===== src/rtl/pattern_detector_param.sv =====
// Serial pattern detector with a loadable PAT_W-bit pattern, selectable
// overlapping/non-overlapping matching and a saturating match counter.
// The newest serial bit enters hist[0]; pat[PAT_W-1] is the oldest bit.
module pattern_detector_param #(
    parameter int                 PAT_W     = 3,
    parameter logic [PAT_W-1:0]   RESET_PAT = PAT_W'(3'b101),
    parameter int                 CNT_W     = 8
) (
    input  logic             clk,
    input  logic             rst_n,
    input  logic             en,
    input  logic             din,
    input  logic             overlap,
    input  logic             pat_load,
    input  logic [PAT_W-1:0] pat_in,
    input  logic             cnt_clr,
    output logic             dout,
    output logic [CNT_W-1:0] match_cnt,
    output logic             cnt_sat,
    output logic             armed
);

    localparam int FILL_W = $clog2(PAT_W + 1);
    localparam logic [FILL_W-1:0] FILL_FULL = FILL_W'(PAT_W);
    localparam logic [CNT_W-1:0]  CNT_MAX   = '1;

    typedef enum logic {
        FILL  = 1'b0,
        ARMED = 1'b1
    } state_t;

    state_t             state, state_next;
    logic [FILL_W-1:0]  fill, fill_next, fill_inc;
    logic [PAT_W-1:0]   hist, hist_next, hist_shift;
    logic [PAT_W-1:0]   pat, pat_next;
    logic [CNT_W-1:0]   cnt_next;
    logic               sat_next;
    logic               match;

    // Next-state logic: history shift, fill tracking, pattern load and match detection.
    always_comb begin
        // NOTE: every signal gets a default before any branch so no path leaves
        // it unassigned; otherwise synthesis infers a latch to hold the old value.
        hist_next  = hist;
        fill_next  = fill;
        pat_next   = pat;
        match      = 1'b0;
        hist_shift = {hist[PAT_W-2:0], din};
        fill_inc   = (fill == FILL_FULL) ? fill : fill + FILL_W'(1);

        if (pat_load) begin
            // A load restarts matching from scratch; this cycle's sample is dropped.
            pat_next  = pat_in;
            hist_next = '0;
            fill_next = '0;
        end else if (en) begin
            hist_next = hist_shift;
            fill_next = fill_inc;
            match     = (hist_shift == pat) && (fill_inc == FILL_FULL);
            // Non-overlapping mode needs PAT_W fresh samples before the next match.
            if (match && !overlap) begin
                fill_next = '0;
            end
        end

        state_next = (fill_next == FILL_FULL) ? ARMED : FILL;
    end

    // Counter next-state: clear wins over hold, but a coincident match still counts.
    always_comb begin
        cnt_next = match_cnt;
        sat_next = cnt_sat;
        if (cnt_clr) begin
            cnt_next = match ? CNT_W'(1) : '0;
            sat_next = 1'b0;
        end else if (match) begin
            if (match_cnt != CNT_MAX) begin
                cnt_next = match_cnt + CNT_W'(1);
            end
            sat_next = cnt_sat | (cnt_next == CNT_MAX);
        end
    end

    // State register with synchronous active-low reset; all outputs come from here.
    always_ff @(posedge clk) begin
        // NOTE: sequential state uses non-blocking assignments so every register
        // samples the pre-edge values, independent of statement order.
        if (!rst_n) begin
            state     <= FILL;
            fill      <= '0;
            hist      <= '0;
            pat       <= RESET_PAT;
            dout      <= 1'b0;
            match_cnt <= '0;
            cnt_sat   <= 1'b0;
        end else begin
            state     <= state_next;
            fill      <= fill_next;
            hist      <= hist_next;
            pat       <= pat_next;
            dout      <= match;
            match_cnt <= cnt_next;
            cnt_sat   <= sat_next;
        end
    end

    assign armed = (state == ARMED);

endmodule


===== config.mk =====
export PLATFORM = asap7
export DESIGN_NAME = pattern_detector_param
export DESIGN_NICKNAME = d
export VERILOG_FILES = /design/src/rtl/pattern_detector_param.sv
export SDC_FILE = /design/constraint.sdc
export NUM_CORES = 1
export LEC_CHECK = 0
export BUFFER_PORTS_ARGS = -buffer_cell BUFx2_ASAP7_75t_R
export CELL_PAD_IN_SITES_DETAIL_PLACEMENT = 1
export CELL_PAD_IN_SITES_GLOBAL_PLACEMENT = 2
export CORE_UTILIZATION = 38
export CORNER = TC
export CTS_CLUSTER_SIZE = 25
export DETAILED_ROUTE_END_ITERATION = 8
export PLACE_DENSITY_LB_ADDON = 0.1
export RECOVER_POWER = 50
export SKIP_LAST_GASP = 1
export SLEW_MARGIN = 0
export SYNTH_ARGS = -nofsm -noshare
export SYNTH_HDL_FRONTEND = slang
export SYNTH_SLANG_ARGS = --single-unit

===== constraint.sdc =====
# times in ps, capacitances in fF
create_clock -name clk -period 610 [get_ports clk]
set_input_delay 61 -clock clk [delete_from_list [all_inputs] [get_ports clk]]
set_output_delay 61 -clock clk [all_outputs]
set_load 2 [all_outputs]

# Word level (Yosys, flattened, before mapping)
# Index checks and enable logic that the tools add are counted.
# totals
register_bits	18
# op_classes
reduce_logical	6
n_bitwise	2
mux	13
n_addsub	2
eq_ne	6
# op_table
op	count
8-bit 2-to-1 mux	5
8-bit by 1-bit adder with 8-bit output (second input constant)	1
8-bit == test (second input constant)	1
2-bit 2-to-1 mux	4
8-bit != test (second input constant)	1
2-bit == test (second input constant)	3
1-bit 2-to-1 mux	4
2-bit OR reduction	2
3-bit == test	1
2-bit by 1-bit adder with 2-bit output (second input constant)	1
1-bit logical AND	2
2-bit nonzero test	1
1-bit logical NOT	1
1-bit NOT	1
1-bit OR	1

# Depth between registers and ports, before layout
# Gate-level depths: netlist of run 1.
# logic_depth
depth_word	10
ltp_mapped	6
mapped_depth_nobuf	4

# Least setup slack after synthesis of run 1
# Ideal clock, no wire load.
# synth_timing
path_type	flip-flop to flip-flop
from	register hist[0]
to	register match_cnt[1]
path_stages_with_launch	6
setup_time_ps	6.8
arrival_time_ps	247.3
synth_period_minus_slack_ps	254.0
n_path_buf	1
setup_slack_ps	356.0
required_ps	603.2
cell_sequence	DFFHQNx1 XOR2x2 OR5x1 BUFx6f OR5x1 OA211x2
# synth_via
elab_chain_len	5
# synth_lines
element	line	source
start, declared	34	logic [PAT_W-1:0] hist, hist_next, hist_shift;
start signal, assigned	99	hist <= hist_next;
3-bit == test	59	match = (hist_shift == pat) && (fill_inc == FILL_FULL);
1-bit logical AND	59	
1-bit 2-to-1 mux	56	end else if (en) begin
1-bit 2-to-1 mux	51	if (pat_load) begin
2-bit nonzero test (no line)	n/a	
end signal, assigned	102	match_cnt <= cnt_next;
end, declared	18	output logic [CNT_W-1:0] match_cnt,
# Every way passes these cells.
# A chain may end at the register's enable or synchronous reset.

# Final worst setup path of run 1
# layout_timing
from	register hist[0]
to	register match_cnt[6]
# Same word-level chain as after synthesis.

==> results of run 1 <==
==> routing by layer <==
layer,share of wire,vias up,track usage
M1,-,421,-
M7,0,-,0
M5,0.036,0,0.02752
M2,0.43,533,0.1137
M4,0.084,13,0.02185
M3,0.45,40,0.1047
M6,0,0,0
==> cell families (layout without fill, tap and decap cells) <==
logic type             count (synthesis)  in the layout
AO/OA/AOI/OAI                         23             23
XOR/XNOR                               6              6
buffers and inverters                 21             41
flip-flops                            18             18
AND/OR/NAND/NOR                       40             40
==> worst paths after layout <==
path	startpoint	to	slack [ps]
min reg2reg	match_cnt[7]	match_cnt[7]	61
min	rst_n	pat[2]	30
max	hist[0]	match_cnt[6]	335
max reg2reg	hist[0]	match_cnt[6]	335
==> report_power, final <==
group | total, mW | switching (mW) | internal (mW)
Clock | 0.0197 | 0.0116 | 0.00807
Sequential | 0.0361 | 0.000803 | 0.0353
Combinational | 0.00633 | 0.00307 | 0.00325
Total | 0.0621 | 0.0155 | 0.0466
==> critical path, stage by stage, from the launching register on <==
cell,delay (ps)
DFFHQNx1,75
XOR2x2,33
OR5x1,76
OR5x1,54
OA211x2,36
==> state kept, by name, summed over array words and instances, names as in the netlist <==
name	cells
match_cnt	8
fill	2
cnt_sat	1
armed	1
hist	2
dout	1
pat	3
==> metrics by stage <==
stage	cells	instance area, sq um	power, mW	worst slack (ps)	util
after floorplan	108	14.13	0.04223	356.0	-
after global placement	168	16.43	0.04397	336.4	0.4574
after detailed placement	168	16.43	0.04406	332.3	0.4574
after CTS	172	16.77	0.06263	333.2	0.4667
after global routing	172	16.77	0.06375	326.2	0.4667
final	172	16.77	0.06211	335.4	0.4667
==> layout by cell type, fill, tap and decap left out, types with 3 or more instances in the layout <==
cell type	Yosys	final
AND2x2	4	4
AND3x1	4	4
AND4x1	3	3
AND5x1	3	3
BUFx2	2	23
DFFHQNx1	18	18
INVx1	17	17
NAND2x1	9	9
OA211x2	8	8
OA21x2	5	5
OAI21x1	4	4
OR4x1	3	3
OR5x1	5	5
XOR2x2	3	3
==> area by class of cell <==
class                   instances  area (sq um)  share of cell area
multi-input cells              69         7.698              0.4591
well taps                      44         1.283             0.07652
clock buffers                   4        0.3353             0.02000
flip-flops and latches         18         5.249              0.3130
repair buffers                 20         1.458             0.08696
inverters                      17        0.7436             0.04435
==> results.ini, run 1 <==
[outcome]
status = finished, final reports clean

[yosys]
synth_compound_area_frac = 0.1930
synth-seq-cells = 18
netlist.area_leader.share = 0.3715
yosysMostFrequentCell = DFFHQNx1
avgSynthCellArea_sq_um = 0.1308
synth-adder-area-share = 0
synth_comb_area_leader = simple AND/OR/NAND/NOR gates
ys_top_cells_by_area = DFFHQNx1, OA211x2, NAND2x1, INVx1, OR5x1
synth_top_cell_by_area = DFFHQNx1
synth_simple_gate_area_share = 0.2828
synth_area_sq_um = 14.13
yosysWarnings = 1
yosysUniqueCellTypes = 27
syn_nets = 118
ys_top_cells_by_count = DFFHQNx1, INVx1, NAND2x1
async_flop_share = 0
syn_inst = 108
synth_xor_area_frac = 0.06914
synth_seq_area_share = 0.3715
synth_ff_type = DFFHQNx1

[sta]
finalMaxSlewViolations = 0
fmax_ghz = 3.642
relSlewSlack = 0.6470
setup_violations = 0
rsz0062_at_grt = no
timing.hold.ws_ps = 29.93
fin_skew_ps = 4.409
finalCriticalPeriod_ps = 274.6
worst-slew-pin-transition_ps = 113.0
fin_crit_sh = 0.4501
fin_setup_tns_ps = 0
final-hold-violation-count = 0

[route]
routed_via_density = 5.855
wl_m3_um = 123
drtIter0Drc = 20
vias = 1007
wl_m4_um = 23
ant_nets = 0
drc = 0
routedWlPerCell_um = 1.593
dr.pass1.iters = 2
drt-total-wl_um = 274
wl_m2_um = 117

[floorplanning]
core_area_sq_um = 35.93
initial_utilization = 0.3933
io_pins = 21
die_w_um = 8.097
dieHeight_um = 8.097
rows = 22
dieArea_sq_um = 65.56

[clock_network]
clock_latency_ps = 47
cts_buffers = 3
cts_tree = built
cts-root-buf = BUFx2
post-cts-setup-buffers = 0
cts.sinks = 18
hold_buffers = 0
cts_buffer_depth = 2
htreeDepth = 1
path_clk_slew_ps = 32
cts_resized = 0

[layout]
fillCellCount = 249
layout.nets = 139
diodes = 0
layout-drive-gt1-share = 0.3906
syn2layout_area_growth_pct = 18.68

[worst_setup_path]
critPathKind = reg2reg
end_kind = flop
worst_r2r_path_depth = 4
required_ps = 657
startpoint_type = flop
crit_arrival_ps = 321
path_max_fanout = 10

[placed_design]
finalWeightedCongestion = 0.4921
port_buffers = 20
hpwl_um = 215.1

[global_routing]
grt_pass1_wl_um = 453
track_usage = 0.05445
grt_pass1_vias = 1040
overflow = 0
grt_max_degree = 15

[power]
powerDensity_nw_per_um2 = 3704
p_leak_nw = 14.00
peakVddDrop_mv = 0.9114

[hold_path]
min_path_type = in2reg
whs_path_depth = 2

[job]
drv_cap = 0

(Power assumes the default switching activity.)
==> inputs of run 2 (changes only) <==
--- a/config.mk
+++ b/config.mk
@@ -8,7 +8,7 @@
 export BUFFER_PORTS_ARGS = -buffer_cell BUFx2_ASAP7_75t_R
 export CELL_PAD_IN_SITES_DETAIL_PLACEMENT = 1
 export CELL_PAD_IN_SITES_GLOBAL_PLACEMENT = 2
-export CORE_UTILIZATION = 38
+export CORE_UTILIZATION = 35
 export CORNER = TC
 export CTS_CLUSTER_SIZE = 25
 export DETAILED_ROUTE_END_ITERATION = 8
==> constraint.sdc (replaced) <==
# times in ps, capacitances in fF
create_clock -name clk -period 285 [get_ports clk]
set_input_delay 28.5 -clock clk [delete_from_list [all_inputs] [get_ports clk]]
set_output_delay 28.5 -clock clk [all_outputs]
set_load 2 [all_outputs]
==> run 2 against run 1 <==
  * Combinational power is 150% higher
  * Via count is 3.1% higher
  * Clock power is 110% higher
  * First-iteration DRC count is 55% lower
  * Sequential power is 110% higher
  * Largest cell class unchanged
==> results.ini, run 2 (synthesized netlist as in run 1, its figures left out) <==
[placed_design]
port_buffers = 20  ; unchanged
finalWeightedCongestion = 0.4680  ; was 0.4921
hpwl_um = 229.9  ; was 215.1 um
pre_cts_ws_ps = 21.67  ; was 332.3 ps

[clock_network]
cts.sinks = 18  ; unchanged
cts_tree = built  ; unchanged
post-cts-setup-buffers = 0  ; unchanged
cts-root-buf = BUFx2  ; unchanged
cts_buffers = 3  ; unchanged
htreeDepth = 1  ; unchanged
clock_latency_ps = 46  ; was 47 ps
cts_buffer_depth = 2  ; unchanged
path_clk_slew_ps = 33  ; was 32 ps

[sta]
final-hold-violation-count = 0  ; unchanged
worst-slew-pin-transition_ps = 72.87  ; was 113.0 ps
fin_crit_sh = 0.9387  ; was 0.4501
fin_setup_tns_ps = 0  ; unchanged
setup_violations = 0  ; unchanged
finalMaxSlewViolations = 0  ; unchanged
setup_slack_ps = 17.48  ; was 335.4 ps
rsz0062_at_grt = no  ; unchanged
finalCriticalPeriod_ps = 267.5  ; was 274.6 ps
fmax_ghz = 3.738  ; was 3.642 GHz
relSlewSlack = 0.7723  ; was 0.6470
fin_skew_ps = 3.612  ; was 4.409 ps

[floorplanning]
initial_utilization = 0.3601  ; was 0.3933
die_w_um = 8.353  ; was 8.097 um
core_area_sq_um = 39.23  ; was 35.93 sq um
dieHeight_um = 8.353  ; was 8.097 um
rows = 23  ; was 22
io_pins = 21  ; unchanged
dieArea_sq_um = 69.77  ; was 65.56 sq um

[route]
wl_m4_um = 20  ; was 23 um
ant_nets = 0  ; unchanged
vias = 1038  ; was 1007
wl_m2_um = 127  ; was 117 um
routed_via_density = 5.672  ; was 5.855
wl_m3_um = 134  ; was 123 um
routedWlPerCell_um = 1.585  ; was 1.593 um
drc = 0  ; unchanged
drt-total-wl_um = 290  ; was 274 um
drtIter0Drc = 9  ; was 20
dr.pass1.iters = 2  ; unchanged

[global_routing]
grt_max_degree = 11  ; was 15
overflow = 0  ; unchanged
grt_pass1_vias = 1091  ; was 1040
grt_pass1_wl_um = 470  ; was 453 um
track_usage = 0.05380  ; was 0.05445

[worst_setup_path]
path_max_fanout = 10  ; unchanged
critPathKind = reg2reg  ; unchanged
required_ps = 331  ; was 657 ps
rr_endpoint = match_cnt[6]  ; unchanged
end_kind = flop  ; unchanged
reg2reg_from = pat[2]  ; was hist[0]
rrSetupSlack_ps = 17  ; was 335 ps
worst_r2r_path_depth = 4  ; unchanged
startpoint_type = flop  ; unchanged
crit_arrival_ps = 313  ; was 321 ps

[outcome]
status = finished, final reports clean  ; unchanged

[power]
peakVddDrop_mv = 1.920  ; was 0.9114 mV
powerDensity_nw_per_um2 = 7696  ; was 3704 nW/um^2
p_leak_nw = 15.00  ; was 14.00 nW

[layout]
top_regs = match_cnt: 8 flops, pat: 3 flops  ; unchanged
syn2layout_area_growth_pct = 23.94  ; was 18.68%
mostFrequentLayoutCells = BUFx2, DFFHQNx1, INVx1  ; unchanged
largest_register = match_cnt  ; unchanged
diodes = 0  ; unchanged
layout.nets = 148  ; was 139
layout-drive-gt1-share = 0.4307  ; was 0.3906
fillCellCount = 280  ; was 249
largest_register_ffs = 8  ; unchanged
layout.cells.most_common = BUFx2  ; unchanged

[hold_path]
hp-start = rst_n  ; unchanged
min_to = dout  ; was pat[2]
whs_path_depth = 2  ; unchanged
min_path_type = in2reg  ; unchanged

[job]
drv_cap = 0  ; unchanged

run 2: timing repair:
item | in CTS | in global routing
endpoints found under the hold margin | 2 | 0
resized for setup | 0 | 0
hold buffers | 4 | 0
run 2: per-layer routing:
layer	part of all wire	GRT usage	up-vias
M1	-	-	439
M2	0.44	0.1200	548
M3	0.46	0.1069	39
M4	0.069	0.01936	12
M5	0.024	0.01652	0
M6	0	0	0
M7	0	0	-
run 2: critical path, cell delays in order (launching register included):
cell and delay (ps):
DFFHQNx1 69, XOR2x2 34, OR5x1 74, OR5x1 53, OA211x2 36
run 2: cell type report:
type                    instances  area [sq um]  area share
flip-flops and latches         18         5.249      0.2997
inverters                      17        0.7436     0.04246
well taps                      46         1.341     0.07660
repair buffers                 29         2.143      0.1224
multi-input cells              69         7.698      0.4396
clock buffers                   4        0.3353     0.01915
run 2: power breakdown:
part           internal [mW]  total, mW  leakage [nW]  switching [mW]
combinational        0.00829     0.0156          10.7         0.00735
clock                 0.0173     0.0422         0.341          0.0249
sequential            0.0756     0.0769          3.96         0.00136
total                  0.101      0.135          15.0          0.0336
run 2: metrics by stage:
step,cells,hold slack (ps),util,instance area (sq um),power (mW)
final,183,7.288,0.4463,17.51,0.1348
after global routing,183,6.232,0.4463,17.51,0.1377
after CTS,183,6.219,0.4474,17.55,0.1354
after detailed placement,175,52.49,0.4314,16.93,0.09527
after global placement,175,52.02,0.4314,16.93,0.09520
after floorplan,108,24.58,-,14.13,0.09038
run 2: how the worst max path moves through the flow:
stage,depth (start not counted),from,to,slack [ps]
final,4,pat[2],match_cnt[6],17
after CTS,4,pat[2],match_cnt[6],17
after global routing,4,pat[2],match_cnt[1],12
after detailed placement,4,pat[2],match_cnt[6],22
after global placement,4,pat[2],match_cnt[1],24
after floorplan,5,hist[0],match_cnt[1],31
==> inputs of run 3 (changes only) <==
--- a/config.mk
+++ b/config.mk
@@ -6,9 +6,9 @@
 export NUM_CORES = 1
 export LEC_CHECK = 0
 export BUFFER_PORTS_ARGS = -buffer_cell BUFx2_ASAP7_75t_R
-export CELL_PAD_IN_SITES_DETAIL_PLACEMENT = 1
-export CELL_PAD_IN_SITES_GLOBAL_PLACEMENT = 2
-export CORE_UTILIZATION = 35
+export CELL_PAD_IN_SITES_DETAIL_PLACEMENT = 0
+export CELL_PAD_IN_SITES_GLOBAL_PLACEMENT = 1
+export CORE_UTILIZATION = 43
 export CORNER = TC
 export CTS_CLUSTER_SIZE = 25
 export DETAILED_ROUTE_END_ITERATION = 8
==> run 3 against run 2 <==
  * Count of clock-buffer cells in the layout is the same
  * Flip-flop and latch count is the same
  * Combinational power is essentially flat
  * Via count grew 1.4%
  * Core utilization grew 12 points
  * Setup slack lost 1.0 ps
  * Largest cell class unchanged
==> results.ini, run 3 (synthesized netlist as in run 1, its figures left out) <==
[worst_setup_path]
crit_top_cell = OR5x1  ; unchanged
crit_path_cell_trace = XOR2x2 > OR5x1 > OR5x1 > OA211x2  ; unchanged
critPathKind = reg2reg  ; unchanged
end_kind = flop  ; unchanged
rr_endpoint = match_cnt[6]  ; unchanged
path_max_fanout = 10  ; unchanged
required_ps = 330  ; was 331 ps
crit_arrival_ps = 313  ; about the same
slowest_delay_ps = 73  ; was 74 ps
cp-startpoint = pat[2]  ; unchanged
crit_slowest_cell = OR5x1  ; unchanged
rrSetupSlack_ps = 16  ; was 17 ps
startpoint_type = flop  ; unchanged
worst_r2r_path_depth = 4  ; unchanged
reg2reg_from = pat[2]  ; unchanged

[layout]
final_area_sq_um = 17.34  ; was 17.51 sq um
diodes = 0  ; unchanged
mostFrequentLayoutCells = BUFx2, DFFHQNx1, INVx1  ; unchanged
largest_register = match_cnt  ; unchanged
layout.cells.most_common = BUFx2  ; unchanged
top_regs = match_cnt: 8 flops, pat: 3 flops  ; unchanged
layout-drive-gt1-share = 0.4307  ; unchanged
stdcell_count = 177  ; was 183
layout.nets = 148  ; unchanged
largest_register_ffs = 8  ; unchanged
post-route-util = 0.5662  ; was 0.4463
syn2layout_area_growth_pct = 22.70  ; was 23.94%
fillCellCount = 189  ; was 280

[sta]
fin_setup_tns_ps = 0  ; unchanged
timing.hold.ws_ps = 8.459  ; was 7.288 ps
finalMaxSlewViolations = 0  ; unchanged
rsz0062_at_grt = no  ; unchanged
final-hold-violation-count = 0  ; unchanged
fmax_ghz = 3.724  ; was 3.738 GHz
fin_skew_ps = 3.693  ; was 3.612 ps
worst-slew-pin-transition_ps = 71.56  ; was 72.87 ps
setup_slack_ps = 16.44  ; was 17.48 ps
setup_violations = 0  ; unchanged
finalCriticalPeriod_ps = 268.6  ; was 267.5 ps
relSlewSlack = 0.7764  ; was 0.7723
fin_crit_sh = 0.9423  ; was 0.9387

[job]
drv_cap = 0  ; unchanged

[route]
dr.pass1.iters = 2  ; unchanged
drtIter0Drc = 9  ; unchanged
vias = 1053  ; was 1038
routedWlPerCell_um = 1.435  ; was 1.585 um
ant_nets = 0  ; unchanged
routed_via_density = 5.949  ; was 5.672
drc = 0  ; unchanged
drt-total-wl_um = 254  ; was 290 um

[placed_design]
hpwl_um = 198.4  ; was 229.9 um
pre_cts_ws_ps = 21.37  ; was 21.67 ps
placed_area_sq_um = 16.75  ; was 16.93 sq um
port_buffers = 20  ; unchanged
finalWeightedCongestion = 0.4960  ; was 0.4680
place_inst = 169  ; was 175

[clock_network]
clock_latency_ps = 46  ; about the same
post-cts-setup-buffers = 0  ; unchanged
cts_tree = built  ; unchanged
htreeDepth = 1  ; unchanged
cts.sinks = 18  ; unchanged
cts-root-buf = BUFx2  ; unchanged
cts_buffer_depth = 2  ; unchanged
path_clk_slew_ps = 33  ; about the same
cts_buffers = 3  ; unchanged
hold_buffers = 4  ; unchanged
cts_resized = 0  ; unchanged

[floorplanning]
die_w_um = 7.732  ; was 8.353 um
rows = 20  ; was 23
dieArea_sq_um = 59.78  ; was 69.77 sq um
io_pins = 21  ; unchanged
initial_utilization = 0.4614  ; was 0.3601
dieHeight_um = 7.732  ; was 8.353 um
core_area_sq_um = 30.62  ; was 39.23 sq um

[hold_path]
min_to = pat[1]  ; was dout
hp-start = pat_in[1]  ; was rst_n
min_path_type = in2reg  ; unchanged
whs_path_depth = 2  ; unchanged

[power]
total_power_uw = 134.3  ; was 134.8 uW
p_leak_nw = 15.00  ; unchanged
peakVddDrop_mv = 3.210  ; was 1.920 mV
powerDensity_nw_per_um2 = 7745  ; was 7696 nW/um^2

[global_routing]
grt_max_degree = 11  ; unchanged
overflow = 0  ; unchanged
grt_pass1_wl_um = 428  ; was 470 um
track_usage = 0.05539  ; was 0.05380
grt_pass1_vias = 1041  ; was 1091

[outcome]
status = finished, final reports clean  ; unchanged

[run 3: cell counts in the layout (fill, tap and decap cells not counted)]
No cell type changed its count.
[run 3: worst max-delay path, delay by kind of cell, from the launching register on]
kind                      cells  cell delay [ps]
xor gates and xnor gates      1               34
and+or+nand+nor               2              127
DFF                           1               69
AOI/OAI and AO/OA             1               36
[run 3: layout make-up]
cell class / instances / area, sq um / share of cell area
Clock buffer: 4 / 0.3353 / 0.01934
Inverter: 17 / 0.7436 / 0.04289
Multi-Input combinational cell: 69 / 7.698 / 0.4441
Sequential cell: 18 / 5.249 / 0.3028
Tap cell: 40 / 1.166 / 0.06728
Timing Repair Buffer: 29 / 2.143 / 0.1236
[run 3: worst max-delay path by stage]
stage,slack (ps),cells past startpoint,end
finish,16,4,match_cnt[6]
global route,12,4,match_cnt[6]
CTS,17,4,match_cnt[6]
detailed placement,21,4,match_cnt[6]
global placement,24,4,match_cnt[1]
floorplan,31,5,match_cnt[1]
[run 3: per-layer routing]
metal  track usage  wire [um]
M5         0.01788          8
M7               0          0
M3          0.1070        117
M4         0.02593         22
M2          0.1204        105
M6               0          0
[run 3: power breakdown]
group	internal [mW]	switching, mW
combinational	0.00829	0.00725
clock	0.0173	0.0245
sequential	0.0756	0.00138
